**src/rtl/pe_output.sv**
```systemverilog
// Ejection port of the Cardinal ring router: one packet buffer per VC, cw/ccw
// round-robin per VC, delivery to the PE. Optional PE_OUT_CNT_EN adds pkt_count.
module pe_output #(
  parameter int DATA_WIDTH = 64
`ifdef PE_OUT_CNT_EN
  , parameter int CNT_WIDTH = 16
`endif
) (
  input  logic                  clk,
  input  logic                  rst,
  input  logic                  polarity,
  input  logic                  request_cw_even,
  input  logic                  request_cw_odd,
  input  logic                  request_ccw_even,
  input  logic                  request_ccw_odd,
  input  logic [DATA_WIDTH-1:0] data_in_cw_even,
  input  logic [DATA_WIDTH-1:0] data_in_cw_odd,
  input  logic [DATA_WIDTH-1:0] data_in_ccw_even,
  input  logic [DATA_WIDTH-1:0] data_in_ccw_odd,
  output logic                  grant_cw_even,
  output logic                  grant_cw_odd,
  output logic                  grant_ccw_even,
  output logic                  grant_ccw_odd,
  input  logic                  pero,
  output logic                  peso,
  output logic [DATA_WIDTH-1:0] pedo
`ifdef PE_OUT_CNT_EN
  , output logic [CNT_WIDTH-1:0] pkt_count
`endif
);

  // VC index 0 is even, 1 is odd; polarity names the VC that accepts.
  logic [1:0]            w_req_cw;
  logic [1:0]            w_req_ccw;
  logic [1:0]            w_gnt_cw;
  logic [1:0]            w_gnt_ccw;
  logic [1:0]            w_open;
  logic [1:0]            w_send;
  logic                  w_snd_vc;
  logic [DATA_WIDTH-1:0] w_din_cw  [2];
  logic [DATA_WIDTH-1:0] w_din_ccw [2];

  logic                  r_full [2];
  logic                  r_rr   [2];
  logic [DATA_WIDTH-1:0] r_buf  [2];
  logic                  r_peso;
  logic [DATA_WIDTH-1:0] r_pedo;

  assign w_req_cw     = {request_cw_odd, request_cw_even};
  assign w_req_ccw    = {request_ccw_odd, request_ccw_even};
  assign w_din_cw[0]  = data_in_cw_even;
  assign w_din_cw[1]  = data_in_cw_odd;
  assign w_din_ccw[0] = data_in_ccw_even;
  assign w_din_ccw[1] = data_in_ccw_odd;
  assign w_snd_vc     = ~polarity;

  genvar gi;
  generate
    for (gi = 0; gi < 2; gi++) begin : g_vc
      assign w_open[gi] = ~rst & ~r_full[gi] & (polarity == 1'(gi));
      assign w_send[gi] = r_full[gi] & pero & (polarity != 1'(gi));
      // rr=0 favours cw on a tie, rr=1 favours ccw.
      assign w_gnt_cw[gi]  = w_open[gi] & w_req_cw[gi]  & (~w_req_ccw[gi] | ~r_rr[gi]);
      assign w_gnt_ccw[gi] = w_open[gi] & w_req_ccw[gi] & (~w_req_cw[gi]  |  r_rr[gi]);

      always_ff @(posedge clk) begin
        if (rst) begin
          r_full[gi] <= 1'b0;
          r_rr[gi]   <= 1'b0;
          r_buf[gi]  <= '0;
        end else if (w_gnt_cw[gi] || w_gnt_ccw[gi]) begin
          r_full[gi] <= 1'b1;
          r_rr[gi]   <= w_gnt_cw[gi];
          r_buf[gi]  <= w_gnt_cw[gi] ? w_din_cw[gi] : w_din_ccw[gi];
        end else if (w_send[gi]) begin
          r_full[gi] <= 1'b0;
        end
      end
    end
  endgenerate

  assign grant_cw_even  = w_gnt_cw[0];
  assign grant_cw_odd   = w_gnt_cw[1];
  assign grant_ccw_even = w_gnt_ccw[0];
  assign grant_ccw_odd  = w_gnt_ccw[1];

  // Only the send VC can have w_send set, so r_buf[w_snd_vc] is the source.
  always_ff @(posedge clk) begin
    if (rst) begin
      r_peso <= 1'b0;
      r_pedo <= '0;
    end else begin
      r_peso <= |w_send;
      if (|w_send) r_pedo <= r_buf[w_snd_vc];
    end
  end

  assign peso = r_peso;
  assign pedo = r_pedo;

`ifdef PE_OUT_CNT_EN
  logic [CNT_WIDTH-1:0] r_pkt_count;

  always_ff @(posedge clk) begin
    if (rst)          r_pkt_count <= '0;
    else if (|w_send) r_pkt_count <= r_pkt_count + CNT_WIDTH'(1);
  end

  assign pkt_count = r_pkt_count;
`endif

endmodule
```
**config.mk**
```make
export PLATFORM = asap7
export DESIGN_NAME = pe_output
export DESIGN_NICKNAME = d
export VERILOG_FILES = /design/src/rtl/pe_output.sv
export SDC_FILE = /design/constraint.sdc
export NUM_CORES = 1
export LEC_CHECK = 0
export BUFFER_PORTS_ARGS = -buffer_cell BUFx2_ASAP7_75t_R
export CAP_MARGIN = 10
export CORE_MARGIN = 1
export CORE_UTILIZATION = 25
export CORNER = TC
export DETAILED_ROUTE_END_ITERATION = 12
export GPL_TIMING_DRIVEN = 0
export REMOVE_ABC_BUFFERS = 1
export SETUP_SLACK_MARGIN = 20.0
export SYNTH_ARGS = -nofsm -noshare
export SYNTH_HDL_FRONTEND = slang
export SYNTH_SLANG_ARGS = --single-unit
```
**constraint.sdc**
```tcl
# times in ps, capacitances in fF
create_clock -name clk -period 493 [get_ports clk]
set_clock_uncertainty 10 [all_clocks]
set_input_delay 24.65 -clock clk [delete_from_list [all_inputs] [get_ports clk]]
set_output_delay 24.65 -clock clk [all_outputs]
set_load 2 [all_outputs]
```
==> results.json, run 1 <==
{
  "crit_path_max_fanout": 77,
  "period_needed_ps": 464,
  "use_m3_pct": 14.7,
  "slowest_delay_ps": 71,
  "pwr-share-clk_pct": 34.7,
  "htreeDepth": 4,
  "critical_path_class": "in2reg",
  "power_uw": 1390,
  "final_antenna_net_count": 0,
  "cts_buffers": 17,
  "initial_core_util_pct": 25.3,
  "arrival_ps": 530,
  "drc": 0,
  "cap_violations": 0,
  "cts_root_buffer": "BUFx8",
  "final_max_slew_viol_count": 0,
  "n_antenna_cell": 0,
  "netlist_area_um2": 155,
  "overflow": 0,
  "drtIter0Drc": 234,
  "required_ps": 559,
  "rows": 91,
  "fin_util_pct": 37.5,
  "hpwl_um": 3200,
  "power.switching_uw": 378,
  "crit_top_cell": "BUFx6f",
  "grt_pass1_wl_um": 7000,
  "grt_pass1_vias": 13300,
  "drtPass1Iterations": 4,
  "final_area_um2": 229,
  "area_delta_synth_final_pct": 48.0,
  "rsz0062_at_grt": "false",
  "holdWs_ps": 4.18,
  "top_usage_layer": "M2",
  "crit_chain": "BUFx2 -> BUFx8 -> BUFx24 -> INVx3 -> AND4x2 -> BUFx6f -> BUFx6f -> BUFx10 -> BUFx6f -> BUFx10 -> NOR3x1 -> AO21x1",
  "final_common_cell": "BUFx2",
  "placed_cells": 1562,
  "fmaxAchievable_ghz": 2.16,
  "via_per_inst": 6.94,
  "ys_warn_count": 1,
  "max_slew_margin_pct": 14.0,
  "cts.sinks": 197,
  "power_density_nw_per_um2": 6090,
  "synth.avg_cell_area_um2": 0.137,
  "combinationalPowerShare_pct": 25.8,
  "ys_types": 24,
  "setup_viol": 0,
  "internal-power_uw": 1020,
  "ys_seq_area_share_pct": 37.1,
  "synth-seq-cells": 197,
  "fp.coreArea_um2": 610,
  "r2r_setup_slack_ps": 42,
  "synth_cells": 1127,
  "vdd_ir_drop_max_mv": 2.74,
  "hold_viol_final": 0,
  "ios": 333,
  "crit_slowest_cell": "AND4x2",
  "nets": 2164,
  "fp.dieW_um": 26.9,
  "fill_cells": 2633,
  "avgRoutedWirePerCell_um": 2.29,
  "use_m2_pct": 16.9,
  "tightest_slew_ps": 275,
  "fp.dieArea_um2": 722,
  "die_h_um": 26.9,
  "power_leakage_uw": 0.214,
  "drive_above_1_share_pct": 61.9,
  "clkTransAtPathRegs_ps": 15,
  "p_seq_share_pct": 39.5,
  "gr-usage-all-layers_pct": 7.64,
  "status": "finished, final reports clean",
  "totalWireLength_um": 4800,
  "clockBufferDepth": 2,
  "grt_use_m4_pct": 3.11,
  "layout_common_cells": "BUFx2, DFFHQNx1, OA211x2",
  "critPathLaunchType": "primary input",
  "grt_start_max_net_pins": 78,
  "vias": 14500,
  "cts_tree": "built",
  "finalNonFillerCells": 2095,
  "gp_congestion": 0.536,
  "swShare_pct": 27.1,
  "place_area_um2": 185,
  "worstSetupEndpointType": "flip-flop",
  "hp-class": "in2reg",
  "timing.final.crit_share_pct": 94.1,
  "clock_latency_ps": 83,
  "port_buffers": 332
}
## worst paths after layout
kind,cells past startpoint,to,from
hold / removal,6,r_buf[0][58],data_in_cw_even[58]
setup reg to reg,9,r_buf[1][51],r_rr[1]
hold reg to reg,1,pedo[45],pedo[45]
setup / recovery,12,r_buf[1][1],rst
## cells in the mapped netlist
cell type	number	area share [%]
NOR3x1	64	6.6
BUFx2	104	4.9
INVx1	69	2.0
OAI21x1	65	4.9
NAND2x1	4	0.23
AND3x1	2	0.11
BUFx6f	6	0.57
AOI22x1	64	6.0
OA21x2	1	0.066
AOI211x1	66	7.5
OA211x2	130	9.8
AND4x1	2	0.13
AO21x1	130	7.4
DFFHQNx1	197	37
NAND3x1	1	0.10
AND2x2	67	3.8
INVx2	2	0.075
OAI22x1	1	0.094
AOI21x1	2	0.15
NOR2x1	1	0.057
BUFx4f	1	0.075
BUFx3	15	0.85
OR3x1	65	3.7
OR2x2	68	3.8
## sequential cells by signal (all words and copies together), names as in the netlist
register  flops
r_rr          2
r_buf       128
peso          1
r_full        2
pedo         64
## power by group through the flow
| stage | Sequential, uW | Clock [uW] | Combinational, uW |
|---|---|---|---|
| finish | 551 | 485 | 359 |
| floorplan | 563 | 0 | 159 |
| global placement | 567 | 0 | 260 |
| CTS | 551 | 494 | 328 |
| global route | 552 | 508 | 375 |
| detailed placement | 565 | 0 | 275 |
## worst max-delay path: cells and delay by family
kind | cells | cell delay [ps]
AOI/OAI and AO/OA | 1 | 27
and+or+nand+nor | 2 | 89
buffers and inverters | 9 | 286
## cell families (layout without fill, tap and decap cells)
logic type	count (synthesis)	after routing	synth area share, %
AO/OA/AOI/OAI	459	459	35.9
buffers and inverters	197	983	8.42
flip-flops	197	197	37.1
AND/OR/NAND/NOR	274	274	18.6
## area by class of cell
class                           count  area, um^2  area share, %
Clock buffer                       28        6.74           2.94
Clock inverter                      4       0.437          0.191
Inverter                           71        3.16           1.38
Multi-Input combinational cell    733        84.2           36.8
Sequential cell                   197        57.5           25.1
Tap cell                          182        5.31           2.32
Timing Repair Buffer              880        71.6           31.3
## per-layer routing
metal,wire length (um),vias to the layer above,share of wire [%]
M1,-,5597,-
M5,219,0,4.6
M4,478,224,10
M2,1850,7764,38
M6,0,0,0
M3,2250,953,47
M7,0,-,0
## timing repair
item                                    CTS  global route
hold buffers                            320           179
setup buffers                             0             0
endpoints found under the hold margin   152            98
endpoints found under the setup margin    0            14
gates resized for setup                   0             2
## through the flow
step,setup WS [ps],TNS (ps)
floorplan,-226,-14985
global placement,-854,-119180
detailed placement,-20.6,-713
CTS,35.4,0
global route,22.3,0
finish,29.0,0
Note: power is estimated with default switching activity, not from simulation.
==> inputs of run 2 (changes only) <==
--- a/config.mk
+++ b/config.mk
@@ -10,9 +10,9 @@
 export CORE_MARGIN = 1
 export CORE_UTILIZATION = 25
 export CORNER = TC
+export CTS_BUF_LIST = BUFx16f_ASAP7_75t_R
 export DETAILED_ROUTE_END_ITERATION = 12
 export GPL_TIMING_DRIVEN = 0
-export REMOVE_ABC_BUFFERS = 1
 export SETUP_SLACK_MARGIN = 20.0
 export SYNTH_ARGS = -nofsm -noshare
 export SYNTH_HDL_FRONTEND = slang
==> results.json, run 2 (synthesis results as in run 1) <==
{
  "period_needed_ps": 319,
  "rows": 91,
  "m3_wirelength_um": 2440,
  "crit_slowest_cell": "BUFx2",
  "nets": 2056,
  "layout_common_cells": "BUFx2, DFFHQNx1, OA211x2, AO21x1, INVx1",
  "pwr-share-clk_pct": 35.9,
  "die_h_um": 26.9,
  "largest_reg_flops": 128,
  "largest_register": "r_buf",
  "final_common_cell": "BUFx2",
  "grt_pass1_wl_um": 7630,
  "rsz0062_at_grt": "false",
  "crit_top_cell": "BUFx2",
  "combinationalPowerShare_pct": 23.4,
  "rr_endpoint": "r_buf[0][36]",
  "power_leakage_uw": 0.190,
  "multi_input_area_um2": 84.2,
  "status": "finished, final reports clean",
  "clock_latency_ps": 76,
  "final_antenna_net_count": 0,
  "grt_pass1_vias": 13600,
  "r2r_setup_slack_ps": 174,
  "drc": 0,
  "fp.dieW_um": 26.9,
  "crit_buf_inv": 5,
  "place_ws_ps": 205,
  "n_antenna_cell": 0,
  "setup_viol": 0,
  "cp.depth": 8,
  "hold_viol_final": 0,
  "critPathTopFamily": "buffers and inverters",
  "clockBufferDepth": 2,
  "drtIter0Drc": 260,
  "timing.final.crit_share_pct": 64.7,
  "slowest_delay_ps": 59,
  "cts.sinks": 197,
  "fill_cells": 2789,
  "totalWireLength_um": 5180,
  "gp_congestion": 0.566,
  "drtPass1Iterations": 4,
  "cts_root_buffer": "BUFx16f",
  "internal-power_uw": 969,
  "crit_chain": "INVx1 -> NAND2x1 -> BUFx2 -> BUFx2 -> AOI22x1 -> BUFx2 -> OAI21x1 -> BUFx2",
  "arrival_ps": 364,
  "fp.coreArea_um2": 610,
  "tightest_slew_ps": 145,
  "final_area_um2": 215,
  "drive_above_1_share_pct": 59.4,
  "critical_path_class": "reg2reg",
  "m2_length_um": 2080,
  "cp-endpoint": "r_buf[0][36]",
  "final_max_slew_viol_count": 0,
  "crit_path_max_fanout": 10,
  "vdd_ir_drop_max_mv": 3.02,
  "fin_setup_tns_ps": 0,
  "hp-class": "in2reg",
  "hpwl_um": 3960,
  "grt_start_max_net_pins": 18,
  "fin_ws_ps": 174,
  "avgRoutedWirePerCell_um": 2.61,
  "cap_violations": 0,
  "rr_worst_depth": 8,
  "cts_buffers": 17,
  "via_per_inst": 6.95,
  "seq_area_um2": 57.4,
  "route.m4.wl_um": 411,
  "worstSetupEndpointType": "flip-flop",
  "overflow": 0,
  "vias": 13800,
  "power_uw": 1350,
  "htreeDepth": 4,
  "r2r-start": "r_rr[0]",
  "area_delta_synth_final_pct": 38.9,
  "power_density_nw_per_um2": 6300,
  "gr-usage-all-layers_pct": 8.63,
  "power.switching_uw": 384,
  "cts_resized": 0,
  "fin_util_pct": 35.2,
  "cts_tree": "built",
  "syn_nets": 1391,
  "critPathLaunchType": "flip-flop",
  "initial_core_util_pct": 25.3,
  "clkTransAtPathRegs_ps": 16,
  "port_buffers": 331,
  "crit_start": "r_rr[0]",
  "swShare_pct": 28.4,
  "max_slew_margin_pct": 54.5,
  "required_ps": 538,
  "ios": 333,
  "place_area_um2": 184,
  "post-cts-setup-buffer-count": 0,
  "p_seq_share_pct": 40.7,
  "fmaxAchievable_ghz": 3.14,
  "fp.dieArea_um2": 722
}
## run 2: power groups by stage
stage | combinational, uW | sequential (uW) | clock (uW)
finish | 317 | 551 | 485
global placement | 268 | 565 | 0
floorplan | 185 | 561 | 0
CTS | 317 | 552 | 490
global route | 333 | 553 | 506
detailed placement | 269 | 565 | 0
## run 2: final cells by class
type	instances	area share, %
plain buffers	126	4.60
clock buffers	19	2.84
clock inverters	13	0.814
inverters	71	1.46
multi-input cells	733	39.2
flip-flops and latches	197	26.7
well taps	182	2.47
repair buffers	646	21.9
## run 2: metrics by stage
stage               std cells  hold WS, ps
floorplan                1127         21.2
global placement         1640         40.7
detailed placement       1640         40.8
CTS                      1973       0.0205
global route             1987        0.139
finish                   1987       0.0840
## run 2: worst reg2reg max path: cells and delay by family, from the launching register on
| kind | cells | stage delay, ps |
|---|---|---|
| compound gates | 2 | 37 |
| simple gates | 1 | 19 |
| buf+inv | 5 | 185 |
| flops | 1 | 56 |
## run 2: worst min-delay path by stage
| stage | from | endpoint | cells past startpoint |
|---|---|---|---|
| after global placement | data_in_ccw_even[34] | r_buf[0][34] | 3 |
| after CTS | data_in_cw_even[4] | r_buf[0][4] | 5 |
| after global routing | data_in_cw_even[45] | r_buf[0][45] | 5 |
| after detailed placement | data_in_ccw_even[33] | r_buf[0][33] | 3 |
| after floorplan | data_in_ccw_even[0] | r_buf[0][0] | 2 |
| final | data_in_ccw_odd[4] | r_buf[1][4] | 4 |
## run 2: repair_timing
item / in CTS / in global routing
endpoints found under the setup margin: 0 / 0
hold buffers: 301 / 14
hold endpoints to repair: 132 / 14
## run 2: routing by layer
metal | GRT usage [%] | share of wire, %
M4 | 3.37 | 7.9
M7 | 0 | 0
M5 | 2.81 | 4.7
M2 | 18.9 | 40
M6 | 0 | 0
M3 | 17.0 | 47
==> inputs of run 3 (changes only) <==
--- a/config.mk
+++ b/config.mk
@@ -5,6 +5,7 @@
 export SDC_FILE = /design/constraint.sdc
 export NUM_CORES = 1
 export LEC_CHECK = 0
+export ABC_AREA = 1
 export BUFFER_PORTS_ARGS = -buffer_cell BUFx2_ASAP7_75t_R
 export CAP_MARGIN = 10
 export CORE_MARGIN = 1
==> constraint.sdc (replaced) <==
# times in ps, capacitances in fF
create_clock -name clk -period 266 [get_ports clk]
set_clock_uncertainty 10 [all_clocks]
set_input_delay 13.3 -clock clk [delete_from_list [all_inputs] [get_ports clk]]
set_output_delay 13.3 -clock clk [all_outputs]
set_load 2 [all_outputs]
==> results.json, run 3 <==
{
  "status": "finished, violations left",
  "violations": "negative setup slack",
  "layout_common_cells": "BUFx2, INVx1, DFFHQNx1",
  "crit_path_max_fanout": 5,
  "grt_pass1_vias": 17200,
  "yosysTopAreaCell": "DFFHQNx1",
  "cap_violations": 0,
  "timing.final.crit_share_pct": 110,
  "netlist_top_cells_count": "INVx1, DFFHQNx1, OAI21x1",
  "largest_register": "r_buf",
  "ys.flop_type": "DFFHQNx1",
  "yosysTopAreaCellShare_pct": 27.8,
  "cts_tree": "built",
  "vias": 18600,
  "m2_length_um": 2740,
  "power_density_nw_per_um2": 9410,
  "crit_chain": "BUFx3 -> NAND2x1 -> NOR2x1 -> OAI21x1 -> INVx4 -> BUFx12f -> BUFx12f -> OAI21x1 -> NAND2x1",
  "drc": 0,
  "drive_above_1_share_pct": 47.0,
  "overflow": 0,
  "yosys-top-cells-area": "DFFHQNx1, OAI21x1, NAND3x1",
  "top_usage_layer": "M2",
  "finalNonFillerCells": 3102,
  "ys_types": 21,
  "nets": 3087,
  "placed_cells": 2377,
  "seq_area_um2": 57.4,
  "grt_pass1_wl_um": 9710,
  "use_m2_pct": 18.9,
  "power_leakage_uw": 0.295,
  "rows": 106,
  "gp_congestion": 0.555,
  "ios": 333,
  "gr-usage-all-layers_pct": 8.53,
  "fmaxAchievable_ghz": 3.42,
  "hpwl_um": 4610,
  "initial_core_util_pct": 25.2,
  "setup_viol": 184,
  "n_antenna_cell": 0,
  "grt_use_m4_pct": 2.53,
  "clkTransAtPathRegs_ps": 15,
  "largest_reg_flops": 128,
  "use_m3_pct": 17.9,
  "power_uw": 2990,
  "final_max_slew_viol_count": 0,
  "hp-class": "in2reg",
  "fin_ws_ps": -26.6,
  "clockBufferDepth": 2,
  "m3_wirelength_um": 3610,
  "vdd_ir_drop_max_mv": 7.13,
  "rsz0062_at_grt": "true",
  "htreeDepth": 4,
  "fp.dieArea_um2": 945,
  "clock_latency_ps": 85,
  "yosysMostFrequentCell": "INVx1",
  "critPathLaunchType": "flip-flop",
  "final_area_um2": 318,
  "period_needed_ps": 293,
  "netlist_area_um2": 207,
  "syn_nets": 2045,
  "worstSetupEndpointType": "flip-flop",
  "avgRoutedWirePerCell_um": 2.30,
  "hold_viol_final": 0,
  "cts_buffers": 17,
  "cts_root_buffer": "BUFx16f",
  "area_delta_synth_final_pct": 53.9,
  "fin_setup_tns_ps": -2475,
  "place_area_um2": 238,
  "cts.sinks": 197,
  "fp.dieW_um": 30.7,
  "via_per_inst": 5.98,
  "totalWireLength_um": 7130,
  "final_common_cell": "BUFx2",
  "synth-seq-cells": 197,
  "drtPass1Iterations": 4,
  "drtIter0Drc": 265,
  "synth.avg_cell_area_um2": 0.116,
  "tightest_slew_ps": 127,
  "grt_start_max_net_pins": 17,
  "required_ps": 304,
  "die_h_um": 30.7,
  "crit_slowest_cell": "DFFHQNx1",
  "route.m4.wl_um": 550,
  "ys_warn_count": 1,
  "port_buffers": 330,
  "multi_input_area_um2": 123,
  "arrival_ps": 331,
  "slowest_delay_ps": 56,
  "ys_seq_area_share_pct": 27.8,
  "fp.coreArea_um2": 821,
  "critical_path_class": "reg2reg",
  "synth_cells": 1781,
  "max_slew_margin_pct": 60.5,
  "fill_cells": 3568,
  "final_antenna_net_count": 0,
  "ys_async_sr_fraction_pct": 0
}
-- run 3: cell count changes after synthesis, moves of 65 or more --
cell / change
OA211x2: -130
AO21x1: -66
OR2x2: -68
NAND2x1: +128
NOR2x1: +105
NOR3x1: +65
AOI21x1: +130
NAND3x1: +128
INVx1: +391
AOI211x1: -66
OAI21x1: +131
OR3x1: -65
-- run 3: path summary, 6_finish.rpt --
path | from | endpoint | slack [ps] | cells after the start
max | r_full[1] | r_buf[1][44] | -27 | 9
min | data_in_ccw_even[28] | r_buf[0][28] | 0.6 | 7
max reg2reg | r_full[1] | r_buf[1][44] | -27 | 9
min reg2reg | pedo[11] | pedo[11] | 57 | 2
-- run 3: logic make-up after synthesis --
group           count (synthesis)  synth area share [%]
compound gates                396                  21.6
simple gates                  592                  35.0
buf+inv                       596                  15.6
flops                         197                  27.8
-- run 3: metal layers --
metal | share of wire, % | vias up
M3 | 51 | 937
M4 | 7.7 | 224
M5 | 3.1 | 2
M2 | 38 | 9915
M6 | 0.014 | 2
M1 | - | 7472
M7 | 0.028 | -
-- run 3: per-stage QoR --
step / utilization, % / hold slack (ps) / setup slack, ps
finish: 38.7 / 0.646 / -26.6
global route: 38.7 / -0.0422 / -32.4
CTS: 36.0 / -18.0 / -4.16
detailed placement: 29.1 / 28.5 / -30.9
global placement: 29.1 / 28.7 / -31.9
floorplan: - / 22.5 / 16.8
-- run 3: layout make-up --
class | count | area share [%]
Multi-Input combinational cell | 988 | 38.8
Clock buffer | 20 | 2.02
Sequential cell | 197 | 18.1
Inverter | 463 | 6.44
Clock inverter | 12 | 0.335
Tap cell | 266 | 2.44
Timing Repair Buffer | 1023 | 25.8
Buffer | 133 | 6.09
-- run 3: worst max-delay path, delay by kind of cell (launching register included) --
family,cells,cell delay [ps]
buf+inv,4,90
compound gates,2,44
simple gates,3,43
flops,1,56
-- run 3: report_power, final --
group | switching (uW) | leakage [uW] | total, uW | internal [uW]
clock | 381 | 0.0111 | 913 | 532
combinational | 548 | 0.240 | 1050 | 505
sequential | 37.0 | 0.0439 | 1030 | 989
total | 966 | 0.295 | 2990 | 2030
-- run 3: repair_timing --
action / in CTS / in global routing
setup buffers: 29 / 21
endpoints found under the setup margin: 188 / 201
pin swaps: 15 / 49
hold buffers: 492 / 123
hold endpoints to repair: 131 / 81
cloned: 11 / 17
resized for setup: 224 / 146
